### src/rtl/rad2_div_pkg.sv
// rtl/rad2_div_pkg.sv - shared widths and state encoding for the radix-2 divider
package rad2_div_pkg;

    localparam int X_W     = 32;
    localparam int Y_W     = 11;
    localparam int FRAC    = 10;
    localparam int DVD_W   = X_W + FRAC;
    localparam int REM_W   = Y_W + 1;
    localparam int CNT_W   = 6;
    localparam int N_STEPS = DVD_W;

    typedef enum logic [1:0] {
        ST_IDLE,
        ST_CALC,
        ST_FIX,
        ST_DONE
    } state_t;

endpackage

### src/rtl/rad2_div_step.sv
// rtl/rad2_div_step.sv - one restoring trial-subtract step of the radix-2 divider
module rad2_div_step
    import rad2_div_pkg::*;
(
    input  logic [REM_W-1:0] rem_in,
    input  logic             dvd_bit,
    input  logic [Y_W-1:0]   dvs,
    output logic [REM_W-1:0] rem_out,
    output logic             q_bit
);

    logic [REM_W:0] shifted;

    always_comb begin
        shifted = {rem_in, dvd_bit};
        q_bit   = (shifted >= {2'b00, dvs});
        rem_out = q_bit ? REM_W'(shifted - {2'b00, dvs}) : shifted[REM_W-1:0];
    end

endmodule

### src/rtl/rad2_divider_seq.sv
// rtl/rad2_divider_seq.sv - sequential signed divider, q = trunc((x << FRAC) / y), saturated
module rad2_divider_seq #(
    parameter int X_W  = rad2_div_pkg::X_W,
    parameter int Y_W  = rad2_div_pkg::Y_W,
    parameter int FRAC = rad2_div_pkg::FRAC
) (
    input  logic           clk,
    input  logic           rst,
    input  logic           in_valid,
    output logic           in_ready,
    input  logic [X_W-1:0] x,
    input  logic [Y_W-1:0] y,
    output logic           out_valid,
    input  logic           out_ready,
    output logic [X_W-1:0] q,
    output logic           sat,
    output logic           dbz
);

    localparam int DVD_W = X_W + FRAC;
    localparam int REM_W = Y_W + 1;
    localparam int CNT_W = rad2_div_pkg::CNT_W;
    localparam logic [CNT_W-1:0] LAST_CNT = CNT_W'(DVD_W);
    localparam logic [X_W-1:0]   X_ONE    = X_W'(1);
    localparam logic [Y_W-1:0]   Y_ONE    = Y_W'(1);
    localparam logic [X_W-1:0]   Q_MAX    = {1'b0, {(X_W-1){1'b1}}};
    localparam logic [X_W-1:0]   Q_MIN    = {1'b1, {(X_W-1){1'b0}}};

    rad2_div_pkg::state_t state, state_nxt;

    logic [DVD_W-1:0] dvd;
    logic [Y_W-1:0]   dvs;
    logic [REM_W-1:0] rem;
    logic [REM_W-1:0] rem_nxt;
    logic [CNT_W-1:0] cnt;
    logic             q_bit;
    logic             neg;
    logic             x_neg;
    logic             dvs_zero;
    logic [X_W-1:0]   q_r;
    logic             sat_r;
    logic             dbz_r;
    logic [X_W-1:0]   q_fix;
    logic             sat_fix;
    logic [X_W-1:0]   x_abs;
    logic [Y_W-1:0]   y_abs;

    assign x_abs = x[X_W-1] ? (~x + X_ONE) : x;
    assign y_abs = y[Y_W-1] ? (~y + Y_ONE) : y;

    rad2_div_step u_step (
        .rem_in  (rem),
        .dvd_bit (dvd[DVD_W-1]),
        .dvs     (dvs),
        .rem_out (rem_nxt),
        .q_bit   (q_bit)
    );

    always_ff @(posedge clk) begin
        if (rst) begin
            state <= rad2_div_pkg::ST_IDLE;
        end else begin
            state <= state_nxt;
        end
    end

    always_comb begin
        state_nxt = state;
        case (state)
            rad2_div_pkg::ST_IDLE: if (in_valid)        state_nxt = rad2_div_pkg::ST_CALC;
            rad2_div_pkg::ST_CALC: if (cnt == LAST_CNT) state_nxt = rad2_div_pkg::ST_FIX;
            rad2_div_pkg::ST_FIX:                       state_nxt = rad2_div_pkg::ST_DONE;
            rad2_div_pkg::ST_DONE: if (out_ready)       state_nxt = rad2_div_pkg::ST_IDLE;
            default:                                    state_nxt = rad2_div_pkg::ST_IDLE;
        endcase
    end

    always_comb begin
        in_ready  = (state == rad2_div_pkg::ST_IDLE);
        out_valid = (state == rad2_div_pkg::ST_DONE);
    end

    // Sign, truncation and saturation of the unsigned quotient magnitude held in dvd
    always_comb begin
        q_fix   = '0;
        sat_fix = 1'b0;
        if (dvs_zero) begin
            q_fix   = x_neg ? Q_MIN : Q_MAX;
            sat_fix = 1'b1;
        end else if (neg) begin
            if ((|dvd[DVD_W-1:X_W]) || (dvd[X_W-1] && (|dvd[X_W-2:0]))) begin
                q_fix   = Q_MIN;
                sat_fix = 1'b1;
            end else begin
                q_fix = ~dvd[X_W-1:0] + X_ONE;
            end
        end else begin
            if (|dvd[DVD_W-1:X_W-1]) begin
                q_fix   = Q_MAX;
                sat_fix = 1'b1;
            end else begin
                q_fix = dvd[X_W-1:0];
            end
        end
    end

    always_ff @(posedge clk) begin
        if (rst) begin
            dvd      <= '0;
            dvs      <= '0;
            rem      <= '0;
            cnt      <= '0;
            neg      <= 1'b0;
            x_neg    <= 1'b0;
            dvs_zero <= 1'b0;
            q_r      <= '0;
            sat_r    <= 1'b0;
            dbz_r    <= 1'b0;
        end else begin
            case (state)
                rad2_div_pkg::ST_IDLE: begin
                    if (in_valid) begin
                        dvd      <= {x_abs, {FRAC{1'b0}}};
                        dvs      <= y_abs;
                        rem      <= '0;
                        cnt      <= '0;
                        neg      <= x[X_W-1] ^ y[Y_W-1];
                        x_neg    <= x[X_W-1];
                        dvs_zero <= (y == '0);
                    end
                end
                rad2_div_pkg::ST_CALC: begin
                    cnt <= cnt + CNT_W'(1);
                    // cnt==0 is the load slot, so the 42 steps run on cnt 1..42
                    if (cnt != '0) begin
                        rem <= rem_nxt;
                        dvd <= {dvd[DVD_W-2:0], q_bit};
                    end
                end
                rad2_div_pkg::ST_FIX: begin
                    q_r   <= q_fix;
                    sat_r <= sat_fix;
                    dbz_r <= dvs_zero;
                end
                rad2_div_pkg::ST_DONE: begin
                    if (out_ready) begin
                        q_r   <= '0;
                        sat_r <= 1'b0;
                        dbz_r <= 1'b0;
                    end
                end
                default: ;
            endcase
        end
    end

    assign q   = q_r;
    assign sat = sat_r;
    assign dbz = dbz_r;

endmodule

### config.mk
export PLATFORM = ihp-sg13g2
export DESIGN_NAME = rad2_divider_seq
export DESIGN_NICKNAME = d
export VERILOG_FILES = /design/src/rtl/rad2_div_pkg.sv /design/src/rtl/rad2_div_step.sv /design/src/rtl/rad2_divider_seq.sv
export SDC_FILE = /design/constraint.sdc
export NUM_CORES = 1
export LEC_CHECK = 0
export BUFFER_PORTS_ARGS = -buffer_cell sg13g2_buf_2
export CORE_MARGIN = 35
export CORE_UTILIZATION = 38
export DETAILED_ROUTE_END_ITERATION = 10
export PLACE_DENSITY_LB_ADDON = 0.05
export SKIP_CTS_REPAIR_TIMING = 1
export SLEW_MARGIN = 20
export SYNTH_ARGS = -nofsm -noshare
export SYNTH_HDL_FRONTEND = slang
export SYNTH_SLANG_ARGS = --single-unit
### constraint.sdc
create_clock -name clk -period 3.5 [get_ports clk]
set_input_delay 0.175 -clock clk [delete_from_list [all_inputs] [get_ports clk]]
set_output_delay 0.175 -clock clk [all_outputs]
set_load 0.05 [all_outputs]
==> impl_metrics.tcl, run 1 <==
set metrics [dict create \
    overflow 0 \
    critical_path_arrival_ns 2.52 \
    timing.rr.start "dvd[0]" \
    fp.dieH_um 260.5 \
    nWellTaps 0 \
    min_to "q[0]" \
    post-place-ws_ns 1.131 \
    routed_wl_um 30110 \
    rr_endpoint "q[14]" \
    post-route-period-util 0.6702 \
    placementRows 49 \
    hold_class "in -> reg" \
    htree_levels 4 \
    place_congestion 0.5127 \
    dp_hpwl_um 24310 \
    setup_ws_ns 1.154 \
    status "finished with violations" \
    drv_cap 0 \
    layout-drive-gt1-share 0.08564 \
    drv_fanout 1 \
    grt_pass1_vias 7320 \
    max_clock_freq_mhz 426.3 \
    area_growth_pct 14.19 \
    finalPower_mw 3.328 \
    rrSetupSlack_ns 1.15 \
    worstRegToRegCells 9 \
    setup_tns_ns 0 \
    drtIter0Drc 342 \
    ir_drop_v 0.003226 \
    ys_ff_latch 110 \
    cts_buffers 17 \
    setup_viol 0 \
    avgRoutedWirePerCell_um 25.28 \
    cp-end-kind "register" \
    antenna_cells 0 \
    failed_checks "max-fanout violations" \
    cts_num_sinks 110 \
    die_x_um 260.5 \
    synth_cell_types 32 \
    fin_nets 1238 \
    firstDrtPassIters 4 \
    yosysSeqAreaShare 0.3907 \
    port_buffers 82 \
    syn-mean-instance-area_um2 13.59 \
    cts_tree "done" \
    crit_fanout 8 \
    cp-start-kind "register" \
    fin_crit_ns 2.346 \
    synth_warnings 1 \
    route.vias.total 7034 \
    drv_slew 0 \
    grt_usage 0.05836 \
    clk_pin_slew_worst_paths_ns 0.03 \
    postLayoutCellArea_mm2 0.01575 \
    hold_viol_final 0 \
    grt_setup_unrepaired "no" \
    grt_pass1_wl_um 47420 \
    ant_nets 0 \
    grt_max_degree 17 \
    tightest_slew_ns 0.4619 \
    hp-start "rst" \
    max-slew-margin-rel 0.8158 \
    powerDensity_mw_per_mm2 211.3 \
    clockBufferDepth 2 \
    io_pins 83 \
    root_buffer "buf_8" \
    cp_data_required_time_ns 3.67 \
    path_class "reg -> reg" \
    drc 0 \
    mappedNetlistArea_mm2 0.01379 \
    viasPerCell 5.906 \
    die-area_mm2 0.06787 \
    p_leak_nw 1270 \
    grt_antenna_before_repair 0 \
    netlist_instances 1015 \
    clk_latency_ns 0.30 \
    whs_path_depth 2 \
    dpl_cell_area_mm2 0.01499 \
    fin_skew_ns 0.005915 \
    initial_core_util 0.3918 \
    coreArea_mm2 0.03521 \
]
-- stage by stage --
stage               std cells  hold WS, ns  utilization
floorplan                1124       0.2779            -
global placement         1172       0.2715       0.4258
detailed placement       1172       0.2770       0.4258
CTS                      1191      0.07095       0.4474
global route             1191      0.08727       0.4474
finish                   1191      0.09310       0.4474
-- cell usage after synthesis --
cell type | number | area (um2)
nor4_2 | 2 | 43.55
buf_1 | 95 | 689.5
tiehi | 1 | 7.258
dfrbpq_1 | 110 | 5389
inv_1 | 21 | 114.3
and3_1 | 17 | 215.9
xor2_1 | 23 | 333.8
mux2_1 | 4 | 72.58
buf_2 | 5 | 45.36
or2_1 | 12 | 108.9
buf_4 | 9 | 130.6
nand3_1 | 33 | 299.4
a221oi_1 | 28 | 406.4
or3_1 | 6 | 76.20
nand2_1 | 129 | 936.2
nor2b_1 | 24 | 217.7
nand3b_1 | 13 | 165.1
nor3_1 | 48 | 435.5
and2_1 | 12 | 108.9
a22oi_1 | 24 | 260.4
nor4_1 | 23 | 250.4
nor2_1 | 109 | 791.1
and4_1 | 1 | 14.52
a21oi_1 | 69 | 626.0
a21o_1 | 11 | 139.7
buf_8 | 1 | 23.59
o21ai_1 | 104 | 943.5
nor2_2 | 1 | 10.89
nand4_1 | 14 | 152.4
or4_1 | 3 | 43.55
xnor2_1 | 31 | 450.0
nand2b_1 | 32 | 290.3
-- cells by family after synthesis --
| family | count (synthesis) | synth area share |
|---|---|---|
| AO/OA/AOI/OAI | 236 | 0.1723 |
| XOR/XNOR | 54 | 0.05683 |
| buffers and inverters | 131 | 0.07275 |
| flip-flops | 110 | 0.3907 |
| multiplexers | 4 | 0.005262 |
| other | 1 | 0.0005262 |
| AND/OR/NAND/NOR | 479 | 0.3017 |
-- flip-flops by register name (all words and copies together), names as in the netlist --
signal and cells:
dbz 1, state 2, x_neg 1, sat 1, neg 1, cnt 6, dvs 11, dvs_zero 1
dvd 42, q 32, rem 12
-- worst max path at each step --
stage / slack [ns] / end / from / cells after the start
after global placement: 1.18 / q[14] / dvd[0] / 9
final: 1.15 / q[14] / dvd[0] / 9
after global routing: 0.91 / q[14] / dvd[0] / 9
after detailed placement: 1.13 / q[14] / dvd[0] / 9
after CTS: 1.14 / q[14] / dvd[0] / 9
after floorplan: 1.46 / q[22] / dvd[0] / 15
-- layout make-up --
type	count	area, um2
Fill cell	2233	19460
Clock inverter	2	10.89
Multi-Input combinational cell	773	7394
Clock buffer	17	749.3
Sequential cell	110	5389
Tie cell	110	798.3
Timing Repair Buffer	158	1295
Inverter	21	114.3
-- worst max-delay path, stage by stage, from the launching register on --
cell and delay [ns]:
dfrbpq_1 0.24, or3_1 0.23, or4_1 0.29, nor4_2 0.29, nand3_1 0.21, or4_1 0.23, a21o_1 0.17, a21o_1 0.25
buf_1 0.19, o21ai_1 0.12
-- layout by cell type, fill, tap and decap left out, drive strengths merged --
cell / instances
a21o: 11
a21oi: 69
a221oi: 28
a22oi: 24
and2: 12
and3: 17
and4: 1
buf: 175
dfrbpq: 110
inv: 23
mux2: 4
nand2: 129
nand2b: 32
nand3: 33
nand3b: 13
nand4: 14
nor2: 110
nor2b: 24
nor3: 48
nor4: 25
o21ai: 104
or2: 12
or3: 6
or4: 3
tiehi: 110
xnor2: 31
xor2: 23
-- per-layer routing --
layer	global-route usage	routed length, um
Metal3	0.1073	15300
Metal2	0.1277	14490
Metal5	0	0
Metal4	0	325
-- power breakdown --
part           switching (mW)  internal [mW]  total (mW)
Clock                   0.369          0.686        1.06
Sequential             0.0440           1.76        1.81
Combinational           0.289          0.174       0.463
No activity file was read; power rests on OpenSTA's default activity.
==> run 2: changes to the inputs <==
==> constraint.sdc (replaced) <==
create_clock -name clk -period 2.41 [get_ports clk]
set_input_delay 0.1205 -clock clk [delete_from_list [all_inputs] [get_ports clk]]
set_output_delay 0.1205 -clock clk [all_outputs]
set_load 0.05 [all_outputs]
==> impl_metrics.tcl, run 2 (synthesis gave the netlist of run 1 again) <==
set metrics [dict create \
    largest-register "dvd" \
    firstDrtPassIters 4 \
    htree_levels 4 \
    fin_nets 1252 \
    placementRows 49 \
    coreArea_mm2 0.03521 \
    initial_core_util 0.3918 \
    grt_usage 0.05936 \
    grt_max_degree 17 \
    ant_nets 0 \
    drv_fanout 1 \
    fin_skew_ns 0.008913 \
    fin_crit_ns 2.190 \
    rrSetupSlack_ns 0.22 \
    area_growth_pct 15.05 \
    worstRegToRegCells 9 \
    cts_buffers 17 \
    path_cells "or3_1 > or4_1 > nor4_2 > nand3_1 > or4_1 > a21o_1 > a21o_1 > buf_1 > o21ai_1" \
    viasPerCell 5.910 \
    wl_metal3_um 15610 \
    max-slew-margin-rel 0.8078 \
    path_class "reg -> reg" \
    clockBufferDepth 2 \
    cp-end-kind "register" \
    final_cell_mix "nand2_1 (129), dfrbpq_1 (110), tiehi (110)" \
    grt_antenna_before_repair 0 \
    drv_cap 0 \
    ir_drop_v 0.006475 \
    io_pins 83 \
    drt-metal2-wl_um 14480 \
    layout-drive-gt1-share 0.08963 \
    grt_pass1_vias 7351 \
    root_buffer "buf_8" \
    clk_latency_ns 0.30 \
    cp_data_required_time_ns 2.58 \
    nWellTaps 0 \
    grt_pass1_wl_um 47680 \
    fp.dieH_um 260.5 \
    largest_register_ffs 42 \
    final_util 0.4507 \
    powerDensity_mw_per_mm2 305.4 \
    critPathSlowestCell "or4_1" \
    post-place-ws_ns 0.2143 \
    grt_setup_unrepaired "no" \
    dp_cells 1186 \
    dp_hpwl_um 24850 \
    min_to "dvs[0]" \
    route.metal4.wl_um 544 \
    antenna_cells 0 \
    drc 0 \
    route.vias.total 7121 \
    whs_path_depth 3 \
    die-area_mm2 0.06787 \
    timing.rr.start "dvd[0]" \
    routed_wl_um 30640 \
    failed_checks "max-fanout violations" \
    cpLargestDelayFamily "simple AND/OR/NAND/NOR gates" \
    place_congestion 0.5118 \
    crit_buf_inv 1 \
    fill_cells 2256 \
    status "finished with violations" \
    setup_ws_ns 0.2198 \
    tightest_slew_ns 0.4819 \
    critical_path_arrival_ns 2.36 \
    post-route-period-util 0.9088 \
    avgRoutedWirePerCell_um 25.43 \
    rr_endpoint "q[12]" \
    crit_fanout 8 \
    hp-start "y[0]" \
    hold_class "in -> reg" \
    drv_slew 0 \
    final_common_cell "nand2_1" \
    drtIter0Drc 350 \
    hold_viol_final 0 \
    instances_no_fill 1205 \
    setup_tns_ns 0 \
    p_leak_nw 1259 \
    port_buffers 82 \
    setup_viol 0 \
    overflow 0 \
    cts_tree "done" \
    clk_pin_slew_worst_paths_ns 0.03 \
    cp-start-kind "register" \
    max_clock_freq_mhz 456.6 \
    die_x_um 260.5 \
    cts_num_sinks 110 \
    max_stage_delay_ns 0.30 \
    whs_ns 0.02644 \
]
## run 2: cell types whose count changed in the layout (fill, tap and decap cells not counted)
cell and change:
buf_1 +8, buf_2 +5, buf_4 +1
## run 2: where the power goes
part,switching [mW],internal [mW]
logic,0.435,0.263
clock network,0.525,0.996
registers,0.0641,2.56
total,1.02,3.82
## run 2: tightest hold or removal path, delay by kind of cell
kind	cells	cell delay [ns]
AO/OA/AOI/OAI	1	0.05
buffers and inverters	1	0.08
AND/OR/NAND/NOR	1	0.04
## run 2: area by class of cell
cell class | count | area (um2) | area share
clock buffer | 17 | 749.3 | 0.04722
clock inverter | 2 | 10.89 | 0.0006860
inverter | 21 | 114.3 | 0.007203
multi-input combinational | 773 | 7394 | 0.4659
sequential | 110 | 5389 | 0.3396
tie | 110 | 798.3 | 0.05031
timing repair buffer | 172 | 1413 | 0.08907
## run 2: worst max-delay path by stage
stage | from | endpoint | depth (start not counted)
floorplan | dvd[0] | q[22] | 15
finish | dvd[0] | q[12] | 9
global route | dvd[0] | q[21] | 9
global placement | dvd[0] | q[21] | 9
detailed placement | dvd[0] | q[12] | 9
CTS | dvd[0] | q[12] | 9
## run 2: per-layer routing
| metal | GRT usage | up-vias | share of wire |
|---|---|---|---|
| Metal1 | - | 3829 | - |
| Metal2 | 0.1276 | 3197 | 0.47 |
| Metal3 | 0.1110 | 95 | 0.51 |
| Metal4 | 0 | 0 | 0.018 |
| Metal5 | 0 | - | 0 |
## run 2: through the flow
| stage | power [mW] | cell area (um2) |
|---|---|---|
| final | 4.846 | 15870 |
| after global routing | 5.058 | 15870 |
| after CTS | 4.896 | 15870 |
| after detailed placement | 3.345 | 15110 |
| after global placement | 3.346 | 15110 |
| after floorplan | 3.144 | 14580 |
